Note: the PDK is modified. The flow below ran on IHP SG13G2 with a modified .lib file, in which the cells' delays, pin capacitances and power were randomly rescaled. The results are therefore not those of the original IHP SG13G2. The other PDK files (.lef, .gds, wire RC) are unchanged.

## src/rtl/booth_mac_sequencer.sv

```systemverilog
// Radix-4 Booth multiply(-accumulate) sequencer driving a shared partial-product generator.
// Optional running-sum accumulator enabled by defining BOOTH_MAC_ACCUM_EN.
module booth_mac_sequencer #(
    parameter int ACC_W = 20
) (
    input  logic             clk,
    input  logic             rst,
    input  logic             in_valid,
    output logic             in_ready,
    input  logic [7:0]       op_a,
    input  logic [7:0]       op_b,
    input  logic             acc_clr,
    output logic [2:0]       pp_action,
    output logic [7:0]       pp_multiplicand,
    input  logic [8:0]       pp_partial,
    output logic             out_valid,
    input  logic             out_ready,
    output logic [ACC_W-1:0] result
);

    localparam logic [1:0] ST_IDLE = 2'd0;
    localparam logic [1:0] ST_RUN  = 2'd1;
    localparam logic [1:0] ST_DONE = 2'd2;

    logic [1:0]       state_r;
    logic [1:0]       digit_r;
    logic [7:0]       mcand_r;
    logic [7:0]       mplier_r;
    logic [15:0]      product_r;
    logic [2:0]       action_r;
    logic             in_ready_r;
    logic             out_valid_r;
    logic [ACC_W-1:0] result_r;

    logic             accept_s;
    logic             run_last_s;
    logic [2:0]       shamt_s;
    logic [15:0]      pp_ext_s;
    logic [15:0]      neg_ext_s;
    logic [15:0]      product_next_s;
    logic [ACC_W-1:0] done_value_s;

    // Triplet {b[2i+1], b[2i], b[2i-1]} with b[-1] = 0.
    function automatic logic [2:0] booth_triplet(input logic [7:0] b, input logic [1:0] idx);
        logic [8:0] bx;
        bx = {b, 1'b0};
        return bx[{idx, 1'b0} +: 3];
    endfunction

    function automatic logic [2:0] booth_encode(input logic [2:0] trip);
        logic [2:0] act;
        case (trip)
            3'b000, 3'b111: act = 3'b000;
            3'b001, 3'b010: act = 3'b001;
            3'b011:         act = 3'b010;
            3'b100:         act = 3'b110;
            3'b101, 3'b110: act = 3'b101;
            default:        act = 3'b000;
        endcase
        return act;
    endfunction

    assign accept_s   = (state_r == ST_IDLE) && in_valid && in_ready_r;
    assign run_last_s = (state_r == ST_RUN) && (digit_r == 2'd3);
    assign shamt_s    = {digit_r, 1'b0};
    assign pp_ext_s   = {{7{pp_partial[8]}}, pp_partial};
    // The +1 completes the two's complement of a one's-complemented partial.
    assign neg_ext_s  = {15'd0, action_r[2]};
    assign product_next_s = product_r + (pp_ext_s << shamt_s) + (neg_ext_s << shamt_s);

`ifdef BOOTH_MAC_ACCUM_EN
    logic             clr_r;
    logic [ACC_W-1:0] acc_r;

    // Accumulator folds in the finished product as the sequencer enters DONE.
    always_ff @(posedge clk) begin
        if (rst) begin
            clr_r <= 1'b0;
            acc_r <= {ACC_W{1'b0}};
        end else begin
            if (accept_s) begin
                clr_r <= acc_clr;
            end
            if (run_last_s) begin
                acc_r <= (clr_r ? {ACC_W{1'b0}} : acc_r) + ACC_W'($signed(product_next_s));
            end
        end
    end

    assign done_value_s = acc_r;
`else
    logic acc_clr_unused_s;

    assign acc_clr_unused_s = acc_clr;
    assign done_value_s     = ACC_W'($signed(product_r));
`endif

    // Sequencer FSM, digit stepping, product register and registered outputs.
    always_ff @(posedge clk) begin
        if (rst) begin
            state_r     <= ST_IDLE;
            digit_r     <= 2'd0;
            mcand_r     <= 8'd0;
            mplier_r    <= 8'd0;
            product_r   <= 16'd0;
            action_r    <= 3'b000;
            in_ready_r  <= 1'b1;
            out_valid_r <= 1'b0;
            result_r    <= {ACC_W{1'b0}};
        end else begin
            case (state_r)
                ST_IDLE: begin
                    if (accept_s) begin
                        state_r    <= ST_RUN;
                        mcand_r    <= op_a;
                        mplier_r   <= op_b;
                        product_r  <= 16'd0;
                        digit_r    <= 2'd0;
                        action_r   <= booth_encode(booth_triplet(op_b, 2'd0));
                        in_ready_r <= 1'b0;
                    end
                end
                ST_RUN: begin
                    product_r <= product_next_s;
                    digit_r   <= digit_r + 2'd1;
                    if (run_last_s) begin
                        state_r  <= ST_DONE;
                        action_r <= 3'b000;
                    end else begin
                        action_r <= booth_encode(booth_triplet(mplier_r, digit_r + 2'd1));
                    end
                end
                ST_DONE: begin
                    // First DONE cycle publishes the result; later cycles wait for the consumer.
                    if (!out_valid_r) begin
                        out_valid_r <= 1'b1;
                        result_r    <= done_value_s;
                    end else if (out_ready) begin
                        out_valid_r <= 1'b0;
                        in_ready_r  <= 1'b1;
                        state_r     <= ST_IDLE;
                    end
                end
                default: begin
                    state_r     <= ST_IDLE;
                    action_r    <= 3'b000;
                    in_ready_r  <= 1'b1;
                    out_valid_r <= 1'b0;
                end
            endcase
        end
    end

    assign in_ready        = in_ready_r;
    assign out_valid       = out_valid_r;
    assign pp_action       = action_r;
    assign pp_multiplicand = mcand_r;
    assign result          = result_r;

endmodule
```

## config.mk

```make
export PLATFORM = ihp-sg13g2
export DESIGN_NAME = booth_mac_sequencer
export DESIGN_NICKNAME = d
export VERILOG_FILES = /design/src/rtl/booth_mac_sequencer.sv
export SDC_FILE = /design/constraint.sdc
export NUM_CORES = 1
export LEC_CHECK = 0
export BUFFER_PORTS_ARGS = -buffer_cell sg13g2_buf_1
export CAP_MARGIN = 20
export CORE_MARGIN = 24
export CORE_UTILIZATION = 40
export CTS_BUF_LIST = sg13g2_buf_16
export DETAILED_ROUTE_END_ITERATION = 12
export LIB_FILES = /design/modified/sg13g2_stdcell_typ_1p20V_25C.lib
export PLACE_DENSITY_LB_ADDON = 0.25
export SYNTH_ARGS = -nofsm -noshare
export SYNTH_HDL_FRONTEND = slang
export SYNTH_SLANG_ARGS = --single-unit
export TNS_END_PERCENT = 100
```

## constraint.sdc

```tcl
create_clock -name clk -period 2.4 [get_ports clk]
set_input_delay 0.48 -clock clk [delete_from_list [all_inputs] [get_ports clk]]
set_output_delay 0.48 -clock clk [all_outputs]
set_load 0.02 [all_outputs]
```

## ihp-sg13g2_excerpts/config.mk

```make
# From ihp-sg13g2/config.mk (excerpt)
# A value set with ?= is a default, which the design's own settings replace.
export DONT_USE_CELLS += \
sg13g2_lgcp_1 \
sg13g2_sighold \
sg13g2_slgcp_1 \
sg13g2_dfrbp_2
export CORE_MARGIN ?= 17.5
export PLACE_DENSITY ?= 0.65
export MIN_ROUTING_LAYER    ?= Metal2
export MAX_ROUTING_LAYER    ?= Metal5
```

## ihp-sg13g2_excerpts/tech.lef

```lef
# From ihp-sg13g2/lef/sg13g2_tech.lef (excerpt)
LAYER Metal1
  TYPE ROUTING ;
  DIRECTION HORIZONTAL ;
  PITCH 0.42 ;
  WIDTH 0.16 ;
END Metal1
LAYER Metal2
  TYPE ROUTING ;
  DIRECTION VERTICAL ;
  PITCH 0.48 ;
  WIDTH 0.20 ;
END Metal2
LAYER Metal3
  TYPE ROUTING ;
  DIRECTION HORIZONTAL ;
  PITCH 0.42 ;
  WIDTH 0.20 ;
END Metal3
LAYER Metal4
  TYPE ROUTING ;
  DIRECTION VERTICAL ;
  PITCH 0.48 ;
  WIDTH 0.20 ;
END Metal4
LAYER Metal5
  TYPE ROUTING ;
  DIRECTION HORIZONTAL ;
  PITCH 0.42 ;
  WIDTH 0.20 ;
END Metal5
# From ihp-sg13g2/lef/sg13g2_stdcell.lef (excerpt)
SITE CoreSite
  CLASS CORE ;
  SIZE 0.48 BY 3.78 ;
END CoreSite
```

## ihp-sg13g2_excerpts/setRC.tcl

```tcl
# From ihp-sg13g2/setRC.tcl (excerpt)
# Resistance in kohm and capacitance in pF, per um of wire. Final timing uses extracted values instead.
set_layer_rc -layer Metal2 -resistance 2.53519E-03 -capacitance 1.69121E-04
set_layer_rc -layer Metal3 -resistance 1.54329E-03 -capacitance 1.82832E-04
set_layer_rc -layer Metal4 -resistance 6.31424E-04 -capacitance 1.66454E-04
set_layer_rc -layer Metal5 -resistance 6.84051E-04 -capacitance 8.57431E-05
set_wire_rc -signal -resistance 2.07259E-03 -capacitance 1.73072E-04
set_wire_rc -clock -resistance 2.48603E-03 -capacitance 1.44812E-04
```

## ihp-sg13g2_excerpts/modified/cells.lib

```liberty
/* modified .lib (not the original values) */
/* Excerpt of the modified library that the flow read. Cells: for some kinds of gate, the type with
   the most total area after synthesis of the first run. It also covers part of the worst setup path
   after synthesis of the first run. Some of that path's arcs have their delay table, with only the
   index points near the path's slews and loads. Of an arc's conditions, only those that set its
   delay on the path are kept. Further tables are examples, with their first few index points only.
   Other cells, attributes and tables are omitted. */
/* /design/modified/sg13g2_stdcell_typ_1p20V_25C.lib (modified) */
library (sg13g2_stdcell_typ_1p20V_25C) {
  delay_model : table_lookup;
  capacitive_load_unit (1,pf);
  leakage_power_unit : "1pW";
  time_unit : "1ns";
  voltage_unit : "1V";
  input_threshold_pct_fall : 50;
  input_threshold_pct_rise : 50;
  nom_voltage : 1.2;
  output_threshold_pct_fall : 50;
  output_threshold_pct_rise : 50;
  slew_lower_threshold_pct_fall : 20;
  slew_lower_threshold_pct_rise : 20;
  slew_upper_threshold_pct_fall : 80;
  slew_upper_threshold_pct_rise : 80;
  power_lut_template (POWER_7x7ds1) {
    variable_1 : input_transition_time;
    variable_2 : total_output_net_capacitance;
  }
  lu_table_template (TIMING_DELAY_7x7ds1) {
    variable_1 : input_net_transition;
    variable_2 : total_output_net_capacitance;
  }
  power_lut_template (passive_POWER_7x1ds1) {
    variable_1 : input_transition_time;
  }
  cell (sg13g2_a21oi_1) {
    area : 9.072;
    cell_leakage_power : 214.072;
    pin (Y) {
      direction : "output";
      function : "!((A1*A2)+B1)";
      internal_power () {
        related_pin : "B1";
        rise_power (POWER_7x7ds1) {
          index_1 ("0.0186, 0.0966, 0.174");
          index_2 ("0.001, 0.0234, 0.039");
          values ( \
            "0.00271188, 0.00325296, 0.00320304", \
            "0.00264, 0.00295201, 0.00301009", \
            "0.00282622, 0.00285944, 0.0029314" \
          );
        }
      }
    }
    pin (A1) {
      direction : "input";
      capacitance : 0.00289336;
    }
    pin (A2) {
      direction : "input";
      capacitance : 0.00292751;
    }
    pin (B1) {
      direction : "input";
      capacitance : 0.00276316;
    }
  }
  cell (sg13g2_a221oi_1) {
    area : 14.5152;
    pin (Y) {
      direction : "output";
      function : "!((A1*A2)+(B1*B2)+C1)";
      timing () {
        related_pin : "A1";
        timing_sense : negative_unate;
        timing_type : combinational;
        when : "(A2 * B1 * !B2 * !C1)";
        cell_rise (TIMING_DELAY_7x7ds1) {
          index_1 ("0.0186, 0.0966");
          index_2 ("0.001, 0.0234");
          values ( \
            "0.11213, 0.322718", \
            "0.141894, 0.35469" \
          );
        }
      }
    }
    pin (A1) {
      direction : "input";
      capacitance : 0.00284789;
    }
    pin (A2) {
      direction : "input";
      capacitance : 0.00288237;
    }
    pin (B1) {
      direction : "input";
      capacitance : 0.00280755;
    }
    pin (B2) {
      direction : "input";
      capacitance : 0.00289977;
    }
    pin (C1) {
      direction : "input";
      capacitance : 0.00274166;
    }
  }
  cell (sg13g2_and2_1) {
    area : 9.072;
    cell_leakage_power : 125.225;
    pin (X) {
      direction : "output";
      function : "(A*B)";
    }
    pin (A) {
      direction : "input";
      capacitance : 0.00244086;
    }
    pin (B) {
      direction : "input";
      capacitance : 0.00243468;
    }
  }
  cell (sg13g2_and3_1) {
    area : 12.7008;
    pin (X) {
      direction : "output";
      function : "(A*B*C)";
      timing () {
        related_pin : "C";
        timing_sense : positive_unate;
        timing_type : combinational;
        cell_rise (TIMING_DELAY_7x7ds1) {
          index_1 ("0.0186, 0.0966");
          index_2 ("0.001, 0.0234, 0.039");
          values ( \
            "0.0978177, 0.169408, 0.211308", \
            "0.1254, 0.19761, 0.239418" \
          );
        }
      }
    }
    pin (A) {
      direction : "input";
      capacitance : 0.00243429;
    }
    pin (B) {
      direction : "input";
      capacitance : 0.00241383;
    }
    pin (C) {
      direction : "input";
      capacitance : 0.00242158;
    }
  }
  cell (sg13g2_buf_1) {
    area : 7.2576;
    cell_leakage_power : 183.126;
    pin (X) {
      direction : "output";
      function : "A";
    }
    pin (A) {
      direction : "input";
      capacitance : 0.00169754;
    }
  }
  cell (sg13g2_buf_2) {
    area : 9.072;
    pin (X) {
      direction : "output";
      function : "A";
      timing () {
        related_pin : "A";
        timing_sense : positive_unate;
        timing_type : combinational;
        cell_fall (TIMING_DELAY_7x7ds1) {
          index_1 ("0.0186, 0.0966");
          index_2 ("0.001, 0.0468, 0.078");
          values ( \
            "0.0659315, 0.132373, 0.170322", \
            "0.105115, 0.172961, 0.211002" \
          );
        }
      }
    }
    pin (A) {
      direction : "input";
      capacitance : 0.00196444;
    }
  }
  cell (sg13g2_dfrbpq_1) {
    area : 48.9888;
    cell_leakage_power : 801.51;
    pin (Q) {
      direction : "output";
      function : "IQ";
      timing () {
        related_pin : "CLK";
        timing_sense : non_unate;
        timing_type : rising_edge;
        cell_rise (TIMING_DELAY_7x7ds1) {
          index_1 ("0.0186, 0.0966");
          index_2 ("0.001, 0.0234");
          values ( \
            "0.218837, 0.310178", \
            "0.271436, 0.363583" \
          );
        }
      }
    }
    pin (CLK) {
      direction : "input";
      capacitance : 0.00196647;
      internal_power () {
        rise_power (passive_POWER_7x1ds1) {
          index_1 ("0.0186, 0.0966");
          values ( \
            "0.00894791, 0.00863501" \
          );
        }
      }
    }
    pin (D) {
      direction : "input";
      capacitance : 0.00100793;
    }
    pin (RESET_B) {
      direction : "input";
      capacitance : 0.00361153;
    }
    ff (IQ,IQN) {
      clear : "RESET_B'";
      clocked_on : "CLK";
      next_state : "D";
    }
  }
  cell (sg13g2_inv_1) {
    area : 5.4432;
    cell_leakage_power : 60.4831;
    pin (Y) {
      direction : "output";
      function : "!(A)";
      timing () {
        related_pin : "A";
        timing_sense : negative_unate;
        timing_type : combinational;
        cell_rise (TIMING_DELAY_7x7ds1) {
          index_1 ("0.0186, 0.0966, 0.174");
          index_2 ("0.001, 0.0234");
          values ( \
            "0.0259115, 0.10697", \
            "0.0501901, 0.160498", \
            "0.0623187, 0.202898" \
          );
        }
      }
    }
    pin (A) {
      direction : "input";
      capacitance : 0.0028101;
    }
  }
  cell (sg13g2_mux2_1) {
    area : 18.144;
    cell_leakage_power : 401.533;
    pin (X) {
      direction : "output";
      function : "(!S*A0)+(S*A1)";
      timing () {
        related_pin : "A1";
        timing_sense : positive_unate;
        timing_type : combinational;
        cell_rise (TIMING_DELAY_7x7ds1) {
          index_1 ("0.0186, 0.0966, 0.174, 0.3294");
          index_2 ("0.001, 0.0234");
          values ( \
            "0.0858136, 0.170731", \
            "0.123981, 0.210796", \
            "0.149572, 0.239317", \
            "0.185772, 0.281809" \
          );
        }
      }
    }
    pin (A0) {
      direction : "input";
      capacitance : 0.00266933;
    }
    pin (A1) {
      direction : "input";
      capacitance : 0.00276923;
    }
    pin (S) {
      direction : "input";
      capacitance : 0.0048483;
    }
  }
  cell (sg13g2_nand2_1) {
    area : 7.2576;
    cell_leakage_power : 78.8082;
    pin (Y) {
      direction : "output";
      function : "!(A*B)";
      timing () {
        related_pin : "A";
        timing_sense : negative_unate;
        timing_type : combinational;
        cell_rise (TIMING_DELAY_7x7ds1) {
          index_1 ("0.0186, 0.0966");
          index_2 ("0.001, 0.0234, 0.039");
          values ( \
            "0.0209006, 0.0799115, 0.119688", \
            "0.0402092, 0.119152, 0.160348" \
          );
        }
      }
      internal_power () {
        related_pin : "B";
        rise_power (POWER_7x7ds1) {
          index_1 ("0.0186, 0.0966");
          index_2 ("0.001, 0.0234, 0.039");
          values ( \
            "0.00157288, 0.00169185, 0.00167195", \
            "0.00144987, 0.00158208, 0.00158627" \
          );
        }
      }
    }
    pin (A) {
      direction : "input";
      capacitance : 0.00230874;
    }
    pin (B) {
      direction : "input";
      capacitance : 0.0023825;
    }
  }
  cell (sg13g2_nor2_1) {
    area : 7.2576;
    cell_leakage_power : 131.848;
    pin (Y) {
      direction : "output";
      function : "!(A+B)";
      timing () {
        related_pin : "B";
        timing_sense : negative_unate;
        timing_type : combinational;
        cell_fall (TIMING_DELAY_7x7ds1) {
          index_1 ("0.0966, 0.174, 0.3294");
          index_2 ("0.001, 0.0234");
          values ( \
            "0.0596112, 0.165298", \
            "0.0752702, 0.212737", \
            "0.0950395, 0.283671" \
          );
        }
      }
    }
    pin (A) {
      direction : "input";
      capacitance : 0.00291905;
    }
    pin (B) {
      direction : "input";
      capacitance : 0.0028023;
    }
  }
  cell (sg13g2_o21ai_1) {
    area : 9.072;
    cell_leakage_power : 202.624;
    pin (Y) {
      direction : "output";
      function : "!((A1+A2)*B1)";
      timing () {
        related_pin : "A2";
        timing_sense : negative_unate;
        timing_type : combinational;
        cell_rise (TIMING_DELAY_7x7ds1) {
          index_1 ("0.0186, 0.0966, 0.174");
          index_2 ("0.001, 0.0234, 0.039");
          values ( \
            "0.0695957, 0.257473, 0.385246", \
            "0.104598, 0.29987, 0.428062", \
            "0.129165, 0.341286, 0.469999" \
          );
        }
      }
    }
    pin (A1) {
      direction : "input";
      capacitance : 0.0030344;
    }
    pin (A2) {
      direction : "input";
      capacitance : 0.00300654;
    }
    pin (B1) {
      direction : "input";
      capacitance : 0.00288867;
    }
  }
  cell (sg13g2_or2_1) {
    area : 9.072;
    cell_leakage_power : 128.682;
    pin (X) {
      direction : "output";
      function : "(A+B)";
      timing () {
        related_pin : "A";
        timing_sense : positive_unate;
        timing_type : combinational;
        cell_rise (TIMING_DELAY_7x7ds1) {
          index_1 ("0.0186, 0.0966");
          index_2 ("0.001, 0.0234");
          values ( \
            "0.0518574, 0.112554", \
            "0.086048, 0.147226" \
          );
        }
      }
    }
    pin (A) {
      direction : "input";
      capacitance : 0.00195031;
    }
    pin (B) {
      direction : "input";
      capacitance : 0.00181472;
    }
  }
  cell (sg13g2_tiehi) {
    area : 7.2576;
    cell_leakage_power : 54.0015;
    pin (L_HI) {
      direction : "output";
      function : "1";
    }
  }
  cell (sg13g2_xnor2_1) {
    area : 14.5152;
    cell_leakage_power : 231.773;
    pin (Y) {
      direction : "output";
      function : "!(A^B)";
      timing () {
        related_pin : "B";
        timing_sense : positive_unate;
        timing_type : combinational;
        when : "A";
        cell_fall (TIMING_DELAY_7x7ds1) {
          index_1 ("0.0186, 0.0966");
          index_2 ("0.001, 0.0234, 0.039");
          values ( \
            "0.0877667, 0.199092, 0.276711", \
            "0.126829, 0.241098, 0.318985" \
          );
        }
      }
    }
    pin (A) {
      direction : "input";
      capacitance : 0.00404769;
    }
    pin (B) {
      direction : "input";
      capacitance : 0.00366358;
    }
  }
}
```

# results with the modified .lib
* After elaboration in Yosys (flattened, before gate mapping) *
Memory sizes are Yosys's and may differ from the RTL's.
Cells that the tools add are included.

word-level totals
  register bits = 57
  memory bits (read-only) = 24
  input port bits = 30
  logic and storage cells = 62
  memories = 1

memories
  name             depth  bits a word  read ports  clocked after memory_dff  write ports  line  text
  (no name shown)  8      3            1           0                         0            52    case (trip)

cells by class
  $add $sub $neg = 3
  equal/unequal tests = 10
  shift-type cells = 3
  mux-type cells = 20
  bitwise gates (word level) = 3
  reductions and logical operators = 13

operators by type and width
  kind                   count
  $add A16 B16 Y16       2
  $pmux W16 S2           1
  $mux W16               1
  $shl A1 B3 Y16         1
  $shl A16 B3 Y16        1
  $pmux W3 S4            1
  $mux W2                5
  $pmux W3 S3            1
  $shiftx A9 B4 Y3       1
  $eq A2 B2 Y1 const B   4
  $ne A2 B2 Y1 const B   4
  $reduce_and A2 Y1      4
  $reduce_and A4 Y1      2
  $mux W3                2
  $pmux W2 S3            1
  $mux W1                5
  $eq A2 B1 Y1 const B   2
  $logic_not A2 Y1       2
  $pmux W2 S2            1
  $logic_and A1 B1 Y1    3
  $not A1 Y1             3
  $pmux W1 S3            1
  $add A2 B1 Y2 const B  1
  $pmux W1 S2            1
  2 further kinds        2

* Longest topological paths before layout *
Gate-level depths: netlist of the first run.

  depth in word-level cells = 5
  mapped depth = 13

* Worst setup path before layout of the first run *
No wires, ideal clock.

  path kind = in2reg
  start point = input pp_partial[1]
  end point = register product_r[9]
  setup time = 0.164 ns
  arrival time = 1.934 ns
  required time = 2.236 ns
  path slack = 0.301 ns
  cell stages on the path = 12
  cell sequence = buf_1 > mux2_1 > and2_1 > xnor2_1 > a22oi_1 > a21o_1 > buf_2 > a221oi_1 > nor2_1 > xnor2_1 > o21ai_1 > and3_1

on the way
  word-level cells in the longest chain between the ends = 4

ends and longest elaborated chain
  what                           line  text
  start: declaration             15    input logic [8:0] pp_partial,
  $shl A16 B3 Y16                69    assign product_next_s = product_r + (pp_ext_s << shamt_s) + (neg_ext_s << shamt_s);
  $add A16 B16 Y16 (2 in a row)  69
  $pmux W16 S2                   111   case (state_r)
  end signal: assignment         124   product_r <= product_next_s;
  end: declaration               29    logic [15:0] product_r;

Every way passes these cells.
A chain may end at the register's enable or synchronous reset.

* Worst setup path after layout of the first run *
  start point = register digit_r[1]
  end point = register product_r[12]

on the way
  word-level cells in the longest chain between the ends = 4
  elaborated cells between the ends (all ways) = 5
  classes of those cells = add/sub: 2; shift: 2; mux: 1

ends and longest elaborated chain
  what                      line  text
  start: declaration        26    logic [1:0] digit_r;
  start signal: assignment  125   digit_r <= digit_r + 2'd1;
  $shl A16 B3 Y16           69
  $add A16 B16 Y16          69
  $add A16 B16 Y16 (*)      69
  $pmux W16 S2 (*)          111

Mark *: on every way between the ends. The rest lies on a longest branch, timed or not.

* Cells and area after synthesis of the first run, for the excerpt's cell types *
instances and area
  library cell      count  total area (um2)
  dfrbpq_1          57     2,792.4
  nand2_1           93     675.0
  a21oi_1           69     626.0
  buf_1             50     362.9
  xnor2_1           23     333.8
  nor2_1            45     326.6
  o21ai_1           32     290.3
  mux2_1            15     272.2
  a221oi_1          11     159.7
  and2_1            12     108.9
  buf_2             10     90.7
  inv_1             15     81.6
  or2_1             9      81.6
  and3_1            4      50.8
  tiehi             1      7.3
  other types (20)  121    1,599.7
  all cells         567    7,859.3

* Cell delays on the worst setup path before layout of the first run *
No wires, ideal clock.

start of the path
  path kind = in2reg
  arrival at the input port = 0.4800 ns

arc by arc
  library cell  timing arc  edges       slew at the input (ns)  output load (pF)  cell delay (ns)
  buf_1         A->X        rise->rise  0.0000                  0.0234            0.1158
  mux2_1        A1->X       rise->rise  0.1117                  0.0050            0.1444
  and2_1        B->X        rise->rise  0.0495                  0.0074            0.0976
  xnor2_1       B->Y        rise->rise  0.0424                  0.0055            0.1116
  a22oi_1       A2->Y       rise->fall  0.0978                  0.0055            0.1046
  a21o_1        A2->X       fall->fall  0.0794                  0.0019            0.1340
  buf_2         A->X        fall->fall  0.0262                  0.0192            0.0962
  a221oi_1      A1->Y       fall->rise  0.0457                  0.0089            0.1970
  nor2_1        B->Y        rise->fall  0.1886                  0.0036            0.0940
  xnor2_1       B->Y        fall->fall  0.0670                  0.0055            0.1347
  o21ai_1       A2->Y       fall->rise  0.0680                  0.0025            0.1044
  and3_1        C->X        rise->rise  0.0816                  0.0010            0.1201

at the end point
  arrival time = 1.9345 ns
  required time = 2.2357 ns
  path slack = 0.3013 ns

# results with the modified .lib
==> results.sh, run 1 <==
export IMPL_crit_path_end_kind="register"
export IMPL_rsz0062_at_grt="no"
export IMPL_hold_violations=0
export IMPL_die_h_um=188
export IMPL_crit_slowest_cell="dfrbpq_2"
export IMPL_finalCoreUtilization_pct=48.9
export IMPL_use_metal4_pct=0
export IMPL_crit_path_start_kind="register"
export IMPL_path_buf_inv=2
export IMPL_max_freq_mhz=454
export IMPL_min_delay_path_class="reg2reg"
export IMPL_p_total_mw=3.36
export IMPL_grt_pass1_wl_mm=26.4
export IMPL_port_buffers=61
export IMPL_wl_per_cell_um=23.6
export IMPL_synth_seq_cells=57
export IMPL_power_switching_uw=555
export IMPL_htree_levels=4
export IMPL_n_tap_cell=0
export IMPL_placed_area_um2=8490
export IMPL_viasPerCell=5.90
export IMPL_path_cells="buf_1 > buf_2 > or2_1 > mux2_1 > and4_1 > or2_1 > nor2_1 > a21oi_1 > a21o_1 > a21oi_1 > o21ai_1 > a21oi_1"
export IMPL_crit_required_ns=2.43
export IMPL_cp_arrival_ns=2.23
export IMPL_crit_family="compound AO/OA/AOI/OAI gates"
export IMPL_violations="max-fanout violations"
export IMPL_peakVddDrop_mv=8.19
export IMPL_cpPeakStageDelay_ns=0.32
export IMPL_clock_skew_ns=0.00600
export IMPL_most_common_layout_cells="113 x buf_1, 93 x nand2_1, 69 x a21oi_1, 57 x tiehi, 55 x dfrbpq_1"
export IMPL_slew_violations=0
export IMPL_fin_area_um2=9320
export IMPL_rows=36
export IMPL_clockBufferDepth=2
export IMPL_nNetsFinal=726
export IMPL_seqCellArea_um2=2800
export IMPL_finalCritPeriodShare_pct=91.9
export IMPL_p_leak_nw=671
export IMPL_min_period_ns=2.21
export IMPL_root_buffer="buf_16"
export IMPL_seqPwrFrac_pct=33.4
export IMPL_ys_warn_count=1
export IMPL_power_frac_clock_pct=54.6
export IMPL_grt_overflow=0
export IMPL_area_delta_synth_final_pct=18.6
export IMPL_gp_congestion=0.513
export IMPL_coreArea_um2=19100
export IMPL_crit_top_cell="a21oi_1"
export IMPL_status="complete, but fails checks"
export IMPL_num_vias=4138
export IMPL_grt_busiest_layer="Metal2"
export IMPL_tightest_slew_ns=0.452
export IMPL_remaining_drc_errors=0
export IMPL_netlist_instances=567
export IMPL_netlist_area_um2=7860
export IMPL_num_fill_cells=1168
export IMPL_multi_input_area_um2=4340
export IMPL_antenna_found_initial=0
export IMPL_die_area_um2=35400
export IMPL_tritoncts_num_buffers=17
export IMPL_firstDrtPassIters=4
export IMPL_insertion_delay_ns=0.21
export IMPL_clkSinkCount=57
export IMPL_die_w_um=188
export IMPL_dp_hpwl_mm=13.4
export IMPL_drv_fanout=1
export IMPL_drtIter0Drc=265
export IMPL_critPathKind="reg2reg"
export IMPL_slew_headroom_pct=82.0
export IMPL_grt_pass1_vias=4200
export IMPL_syn_avg_cell_area_um2=13.9
export IMPL_gr_usage_all_layers_pct=6.34
export IMPL_finalSetupViolations=0
export IMPL_cts_tree="built"
export IMPL_tns_ns=0
export IMPL_internal_power_mw=2.80
export IMPL_power_density_nw_per_um2=360
export IMPL_max_cap_violations=0
export IMPL_comb_power_share_pct=12.0
export IMPL_crit_path_max_fanout=8
export IMPL_metal3_usage_pct=10.1
export IMPL_clkTransAtPathRegs_ns=0.02
export IMPL_ant_nets=0
export IMPL_synth_cell_types=35
export IMPL_antenna_cells=0
export IMPL_ctsHoldBuffers=0
export IMPL_ys_seq_area_share_pct=35.5
export IMPL_wl_mm=16.5
export IMPL_final_common_cell="buf_1"
export IMPL_start_util_pct=41.2
export IMPL_design_portCount=63
export IMPL_netSwitchingFraction_pct=16.5
export IMPL_grt_start_max_net_pins=17
export IMPL_synth_top_flop_cell="dfrbpq_1"
export IMPL_rrSetupSlack_ns=0.19
export IMPL_use_metal2_pct=15.9
export IMPL_drive_gt1_share_pct=4.28
export IMPL_holdWs_ns=0.376
[state kept, by name, summed over array words and instances (netlist names)]
| register | count |
|---|---|
| digit_r | 2 |
| pp_multiplicand | 8 |
| result | 16 |
| in_ready | 1 |
| product_r | 16 |
| state_r | 2 |
| pp_action | 3 |
| out_valid | 1 |
| mplier_r | 8 |
[logic make-up (layout without fill, tap and decap cells)]
logic type / count (synthesis) / in the layout / share of synthesized area (%)
other: 1 / 57 / 0.0923
buffers and inverters: 81 / 159 / 9.17
DFF: 57 / 57 / 35.5
xor gates and xnor gates: 25 / 25 / 4.62
AOI/OAI and AO/OA: 143 / 143 / 18.3
muxes: 21 / 21 / 6.37
and+or+nand+nor: 239 / 239 / 25.9
[worst reg2reg max path: cells and delay by family, from the launching register on]
family                 cells  stage delay [ns]
buffers and inverters      2             0.35
muxes                      1             0.23
DFF                        1             0.32
AOI/OAI and AO/OA          5             0.61
and+or+nand+nor            4             0.52
[metal layers]
| layer | wire [um] | share of wire, % |
|---|---|---|
| Metal5 | 0 | 0 |
| Metal4 | 309 | 1.9 |
| Metal3 | 7450 | 45 |
| Metal2 | 8770 | 53 |
[metrics by stage]
step / worst slack [ns] / std cells
global placement: 0.0900 / 675
global route: 0.0147 / 701
detailed placement: 0.0297 / 675
CTS: 0.0202 / 699
finish: 0.195 / 701
floorplan: 0.301 / 623
[repair_timing]
item                       in CTS  in global routing
setup endpoints to repair       0                  9
gates resized for setup         0                  5
setup buffers                   0                  2
[power groups by stage]
stage | clock (mW) | combinational, mW | sequential [mW]
floorplan | 0 | 0.326 | 1.12
global placement | 0 | 0.383 | 1.13
detailed placement | 0 | 0.392 | 1.13
CTS | 1.86 | 0.396 | 1.12
global route | 1.89 | 0.447 | 1.13
finish | 1.83 | 0.402 | 1.12
[path summary, 6_finish.rpt]
path / from / endpoint / cells after the start
max: digit_r[1] / product_r[12] / 12
min: mplier_r[4] / mplier_r[4] / 2
min reg2reg: mplier_r[4] / mplier_r[4] / 2
max reg2reg: digit_r[1] / product_r[12] / 12
[Yosys cell counts (2+ instances only)]
master / instances / share of area (%)
mux2_1: 15 / 3.5
nand2b_1: 10 / 1.2
nor2_1: 45 / 4.2
xnor2_1: 23 / 4.2
or2_1: 9 / 1.0
a21o_1: 13 / 2.1
xor2_1: 2 / 0.37
inv_1: 15 / 1.0
buf_8: 4 / 1.2
and4_1: 3 / 0.55
a22oi_1: 17 / 2.3
and2_1: 12 / 1.4
buf_1: 50 / 4.6
a21oi_1: 69 / 8.0
dfrbpq_1: 57 / 36
nand3_1: 16 / 1.8
nor4_1: 2 / 0.28
nor3_1: 12 / 1.4
nor2b_1: 6 / 0.69
nand2_1: 93 / 8.6
and3_1: 4 / 0.65
nand4_1: 10 / 1.4
buf_2: 10 / 1.2
buf_16: 2 / 1.2
or3_1: 2 / 0.32
nand3b_1: 9 / 1.5
mux4_1: 6 / 2.9
o21ai_1: 32 / 3.7
a221oi_1: 11 / 2.0
or4_1: 3 / 0.55
[cell type report]
class / instances / area share [%]
inverter: 15 / 0.876
timing repair buffer: 120 / 9.48
clock buffer: 17 / 8.27
sequential: 57 / 30.0
multi-input combinational: 428 / 46.5
tie: 57 / 4.44
clock inverter: 7 / 0.409
Note: power is estimated with default switching activity, not from simulation.
==> run 2: changes to the inputs <==
==> constraint.sdc (replaced) <==
create_clock -name clk -period 2.16 [get_ports clk]
set_input_delay 0.432 -clock clk [delete_from_list [all_inputs] [get_ports clk]]
set_output_delay 0.432 -clock clk [all_outputs]
set_load 0.02 [all_outputs]
# results with the modified .lib
==> results.sh, run 2 (same netlist as run 1, synthesis figures left out) <==
export IMPL_clkSinkCount=57
export IMPL_crit_family="compound AO/OA/AOI/OAI gates"
export IMPL_seqCellArea_um2=2800
export IMPL_gr_usage_all_layers_pct=6.64
export IMPL_dp_hpwl_mm=13.9
export IMPL_drive_gt1_share_pct=7.28
export IMPL_final_common_cell="buf_1"
export IMPL_num_vias=4467
export IMPL_drtIter0Drc=282
export IMPL_finalCoreUtilization_pct=52.1
export IMPL_design_portCount=63
export IMPL_most_common_layout_cells="166 x buf_1, 93 x nand2_1, 67 x a21oi_1, 57 x tiehi, 54 x dfrbpq_1"
export IMPL_num_fill_cells=1121
export IMPL_finalCritPeriodShare_pct=98.8
export IMPL_path_cells="buf_8 > buf_2 > mux2_2 > o21ai_1 > buf_2 > a221oi_1 > a221oi_1 > buf_1 > nor3_1 > a21o_1 > o21ai_1 > a21oi_1 > nand3b_1"
export IMPL_clockBufferDepth=2
export IMPL_max_freq_mhz=468
export IMPL_wl_mm=17.5
export IMPL_clock_skew_ns=0.00525
export IMPL_cpPeakStageDelay_ns=0.29
export IMPL_coreArea_um2=19100
export IMPL_cp_arrival_ns=2.16
export IMPL_nNetsFinal=794
export IMPL_n_tap_cell=0
export IMPL_wl_per_cell_um=22.7
export IMPL_start_util_pct=41.2
export IMPL_rsz0062_at_grt="yes"
export IMPL_seqPwrFrac_pct=32.8
export IMPL_ctsHoldBuffers=0
export IMPL_status="complete, but fails checks"
export IMPL_crit_slowest_cell="dfrbpq_2"
export IMPL_rows=36
export IMPL_grt_start_max_net_pins=17
export IMPL_comb_power_share_pct=13.8
export IMPL_root_buffer="buf_16"
export IMPL_max_cap_violations=0
export IMPL_min_period_ns=2.13
export IMPL_slew_violations=0
export IMPL_die_area_um2=35400
export IMPL_tritoncts_num_buffers=17
export IMPL_die_h_um=188
export IMPL_hold_violations=0
export IMPL_antenna_found_initial=0
export IMPL_internal_power_mw=3.17
export IMPL_power_frac_clock_pct=53.4
export IMPL_crit_path_max_fanout=8
export IMPL_crit_required_ns=2.19
export IMPL_drv_fanout=1
export IMPL_port_buffers=61
export IMPL_power_density_nw_per_um2=382
export IMPL_grt_overflow=0
export IMPL_viasPerCell=5.81
export IMPL_finalSetupViolations=0
export IMPL_gp_congestion=0.505
export IMPL_die_w_um=188
export IMPL_firstDrtPassIters=8
export IMPL_slew_headroom_pct=82.0
export IMPL_remaining_drc_errors=0
export IMPL_area_delta_synth_final_pct=26.5
export IMPL_crit_path_end_kind="register"
export IMPL_ant_nets=0
export IMPL_htree_levels=4
export IMPL_min_delay_path_class="reg2reg"
export IMPL_clkTransAtPathRegs_ns=0.02
export IMPL_critPathKind="reg2reg"
export IMPL_antenna_cells=0
export IMPL_crit_path_start_kind="register"
export IMPL_tightest_slew_ns=0.451
export IMPL_grt_pass1_wl_mm=27.9
export IMPL_insertion_delay_ns=0.20
export IMPL_violations="max-fanout violations"
export IMPL_multi_input_area_um2=4370
export IMPL_path_buf_inv=4
export IMPL_peakVddDrop_mv=16.0
export IMPL_p_leak_nw=657
export IMPL_grt_pass1_vias=4406
export IMPL_p_total_mw=3.80
export IMPL_netSwitchingFraction_pct=16.5
export IMPL_power_switching_uw=626
export IMPL_tns_ns=0
export IMPL_cts_tree="built"
-- run 2: changes by cell type in the layout (fill, tap and decap cells not counted), moves of 2 or more --
cell	previous run	this run
a21oi_1	69	67
a21oi_2	1	3
buf_1	113	166
buf_2	7	17
buf_8	0	4
mux2_1	15	10
mux2_2	0	5
-- run 2: power groups by stage --
stage	Combinational [mW]	Sequential (mW)	Clock, mW
finish	0.522	1.25	2.03
floorplan	0.362	1.24	0
global placement	0.468	1.25	0
CTS	0.490	1.25	2.05
global route	0.576	1.25	2.10
detailed placement	0.481	1.25	0
-- run 2: final timing paths --
| kind | to | start | slack (ns) | cells past startpoint |
|---|---|---|---|---|
| min reg2reg | pp_multiplicand[3] | pp_multiplicand[3] | 0.37 | 2 |
| max | product_r[15] | digit_r[0] | 0.03 | 13 |
| min | pp_multiplicand[3] | pp_multiplicand[3] | 0.37 | 2 |
| max reg2reg | product_r[15] | digit_r[0] | 0.03 | 13 |
-- run 2: final cells by class --
type / instances / area share, %
Sequential cell: 57 / 28.1
Multi-Input combinational cell: 428 / 44.0
Timing Repair Buffer: 188 / 14.8
Inverter: 15 / 0.821
Clock buffer: 17 / 7.76
Tie cell: 57 / 4.16
Clock inverter: 7 / 0.383
-- run 2: tightest hold or removal path: cells and delay by family, from the launching register on --
kind	cells	cell delay, ns
AND/OR/NAND/NOR	1	0.03
flip-flops	1	0.24
AO/OA/AOI/OAI	1	0.05
-- run 2: routing by layer --
metal,vias up,GRT usage (%),routed length [um]
Metal5,-,0,0
Metal4,0,0.0996,693
Metal3,148,10.3,7550
Metal2,1983,16.9,9230
Metal1,2336,-,-
-- run 2: what timing repair did --
item,4_1_cts,5_1_grt
pin swaps,0,21
resized for setup,5,23
setup endpoints to repair,10,12
setup buffers,0,15
-- run 2: per-stage QoR --
step	instance area (um^2)	hold slack [ns]	setup slack (ns)	cells
after floorplan	8270	0.353	0.109	623
after global placement	8910	0.362	-0.0563	730
after detailed placement	8910	0.370	-0.127	730
after CTS	9750	0.379	0.00249	754
after global routing	9940	0.393	-0.0949	769
final	9940	0.373	0.0255	769
==> run 3: changes to the inputs <==
--- a/config.mk
+++ b/config.mk
@@ -5,6 +5,7 @@
 export SDC_FILE = /design/constraint.sdc
 export NUM_CORES = 1
 export LEC_CHECK = 0
+export ABC_AREA = 1
 export BUFFER_PORTS_ARGS = -buffer_cell sg13g2_buf_1
 export CAP_MARGIN = 20
 export CORE_MARGIN = 24
@@ -13,6 +14,7 @@
 export DETAILED_ROUTE_END_ITERATION = 12
 export LIB_FILES = /design/modified/sg13g2_stdcell_typ_1p20V_25C.lib
 export PLACE_DENSITY_LB_ADDON = 0.25
+export SLEW_MARGIN = 20
 export SYNTH_ARGS = -nofsm -noshare
 export SYNTH_HDL_FRONTEND = slang
 export SYNTH_SLANG_ARGS = --single-unit
# results with the modified .lib
==> results.sh, run 3 <==
export IMPL_status="complete, but fails checks"
export IMPL_violations="max-fanout violations"
export IMPL_netlist_area_um2=7030
export IMPL_nNetsFinal=752
export IMPL_crit_end="product_r[13]"
export IMPL_finalCoreUtilization_pct=52.5
export IMPL_synth_compound_area_share_pct=16.4
export IMPL_tritoncts_num_buffers=17
export IMPL_wl_per_cell_um=19.4
export IMPL_synth_top_cell_area_share_pct=39.7
export IMPL_port_buffers=61
export IMPL_most_common_layout_cells="114 x buf_1, 103 x inv_1, 96 x nand2_1, 57 x tiehi, 55 x dfrbpq_1"
export IMPL_p_total_mw=3.80
export IMPL_crit_path_start_kind="register"
export IMPL_syn_avg_cell_area_um2=12.8
export IMPL_grt_overflow=0
export IMPL_drv_fanout=1
export IMPL_viasPerCell=5.07
export IMPL_final_common_cell="buf_1"
export IMPL_clkSinkCount=57
export IMPL_crit_top_cell="a21oi_1"
export IMPL_dp_hpwl_mm=11.2
export IMPL_clockBufferDepth=2
export IMPL_cts_tree="built"
export IMPL_design_portCount=63
export IMPL_num_vias=3685
export IMPL_ant_nets=0
export IMPL_finalCritPeriodShare_pct=95.4
export IMPL_synthXorXnorAreaFrac_pct=2.48
export IMPL_crit_path_end_kind="register"
export IMPL_path_cells="buf_8 > buf_8 > buf_1 > o21ai_1 > a21oi_1 > xnor2_1 > xor2_1 > nand2_1 > nand2b_2 > nand2_2 > buf_1 > a21oi_1 > o21ai_1 > a21oi_1"
export IMPL_worstSetupStartpoint="digit_r[0]"
export IMPL_crit_required_ns=2.18
export IMPL_synth_cell_types=28
export IMPL_placed_area_um2=7830
export IMPL_peakVddDrop_mv=9.65
export IMPL_start_util_pct=41.3
export IMPL_crit_family="compound AO/OA/AOI/OAI gates"
export IMPL_firstDrtPassIters=4
export IMPL_fin_area_um2=8950
export IMPL_finalSetupViolations=0
export IMPL_min_delay_path_class="reg2reg"
export IMPL_drive_gt1_share_pct=10.9
export IMPL_ys_seq_area_share_pct=39.7
export IMPL_max_freq_mhz=485
export IMPL_ctsHoldBuffers=0
export IMPL_drtIter0Drc=200
export IMPL_tightest_slew_ns=0.338
export IMPL_rsz0062_at_grt="yes"
export IMPL_min_period_ns=2.06
export IMPL_holdWs_ns=0.385
export IMPL_reg2regPathDepth=14
export IMPL_synth_top_flop_cell="dfrbpq_1"
export IMPL_hold_violations=0
export IMPL_antenna_cells=0
export IMPL_gr_usage_all_layers_pct=5.91
export IMPL_synth_comb_area_leader="simple AND/OR/NAND/NOR gates"
export IMPL_die_h_um=181
export IMPL_cpPeakStageDelay_ns=0.28
export IMPL_remaining_drc_errors=0
export IMPL_crit_path_max_fanout=7
export IMPL_htree_levels=4
export IMPL_netlist_instances=551
export IMPL_max_cap_violations=0
export IMPL_synth_most_common_cell="nand2_1"
export IMPL_synth_mux_area_share_pct=0
export IMPL_cp_arrival_ns=2.08
export IMPL_insertion_delay_ns=0.21
export IMPL_clkTransAtPathRegs_ns=0.02
export IMPL_ys_warn_count=1
export IMPL_p_leak_nw=574
export IMPL_coreArea_um2=17000
export IMPL_root_buffer="buf_16"
export IMPL_wl_mm=14.1
export IMPL_crit_slowest_cell="dfrbpq_2"
export IMPL_synth_area_leaders="dfrbpq_1 40%, nand2_1 11%, inv_1 7.6%, nand3_1 6.6%, o21ai_1 6.4%"
export IMPL_rrSetupSlack_ns=0.1
export IMPL_critPathKind="reg2reg"
export IMPL_rows=34
export IMPL_grt_start_max_net_pins=17
export IMPL_gp_congestion=0.505
export IMPL_worstReg2RegEnd="product_r[13]"
export IMPL_grt_pass1_wl_mm=22.2
export IMPL_synth_common_cells="104 x nand2_1, 98 x inv_1, 57 x dfrbpq_1"
export IMPL_clock_skew_ns=0.00790
export IMPL_worstReg2RegStart="digit_r[0]"
export IMPL_synth_seq_cells=57
export IMPL_die_area_um2=32600
export IMPL_antenna_found_initial=0
export IMPL_crit_cells=14
export IMPL_slew_headroom_pct=86.5
export IMPL_synth_simple_gate_area_share_pct=28.3
export IMPL_area_delta_synth_final_pct=27.2
export IMPL_n_tap_cell=0
export IMPL_path_buf_inv=4
export IMPL_synth_largest_area_cell="dfrbpq_1"
export IMPL_die_w_um=181
export IMPL_power_density_nw_per_um2=425
export IMPL_slew_violations=0
export IMPL_grt_pass1_vias=3679
[run 3: cell count changes after synthesis, sizes merged, moves of 31 or more]
cell and delta:
nand2b +31, nand3 +35, nand2 +34, buf -40, nor2 -33, inv +87
[run 3: worst min path at each step]
stage | startpoint | end | slack (ns) | cells past startpoint
detailed placement | product_r[15] | product_r[15] | 0.38 | 2
global route | product_r[15] | product_r[15] | 0.40 | 2
floorplan | product_r[11] | product_r[11] | 0.35 | 2
finish | product_r[12] | product_r[12] | 0.38 | 2
CTS | product_r[12] | product_r[12] | 0.40 | 2
global placement | product_r[12] | product_r[12] | 0.38 | 2
[run 3: cell type report]
class	instances	area, um^2
Clock inverter	7	38.1
Multi-Input combinational cell	365	3380
Fill cell	1022	8080
Clock buffer	17	771
Inverter	102	581
Timing Repair Buffer	122	963
Sequential cell	57	2800
Tie cell	57	414
[run 3: through the flow]
step,setup WS (ns),instances,setup TNS (ns)
after CTS,0.0193,707,0
after detailed placement,-0.0190,682,-0.0350
final,0.0996,727,0
after floorplan,0.264,607,0
after global placement,0.0237,682,0
after global routing,-0.0838,727,-0.229
[run 3: cells by family (layout without fill, tap and decap cells)]
family	count (synthesis)	in the layout
AND/OR/NAND/NOR	236	236
buffers and inverters	128	248
AO/OA/AOI/OAI	117	117
flip-flops	57	57
XOR/XNOR	12	12
other	1	57
[run 3: timing repair]
item                       in CTS  in global routing
resized for setup               1                 31
setup buffers                   1                 20
pin swaps                       1                 16
setup endpoints to repair       2                  6
[run 3: report_power, final]
group          switching, mW  internal, mW
Combinational          0.286         0.223
Clock                  0.337          1.70
Sequential            0.0268          1.23
Total                  0.650          3.15
[run 3: layer usage]
layer	vias to the layer above	GRT usage [%]	share of wire [%]	wire, um
Metal1	2058	-	-	-
Metal4	3	0.0676	2.5	349
Metal2	1563	14.9	55	7790
Metal3	61	9.29	42	5960
Metal5	-	0	0.15	21
[run 3: worst min-delay path: stages, from the launching register on]
cell and delay [ns]:
dfrbpq_1 0.24, nand2_1 0.04, a21oi_1 0.05
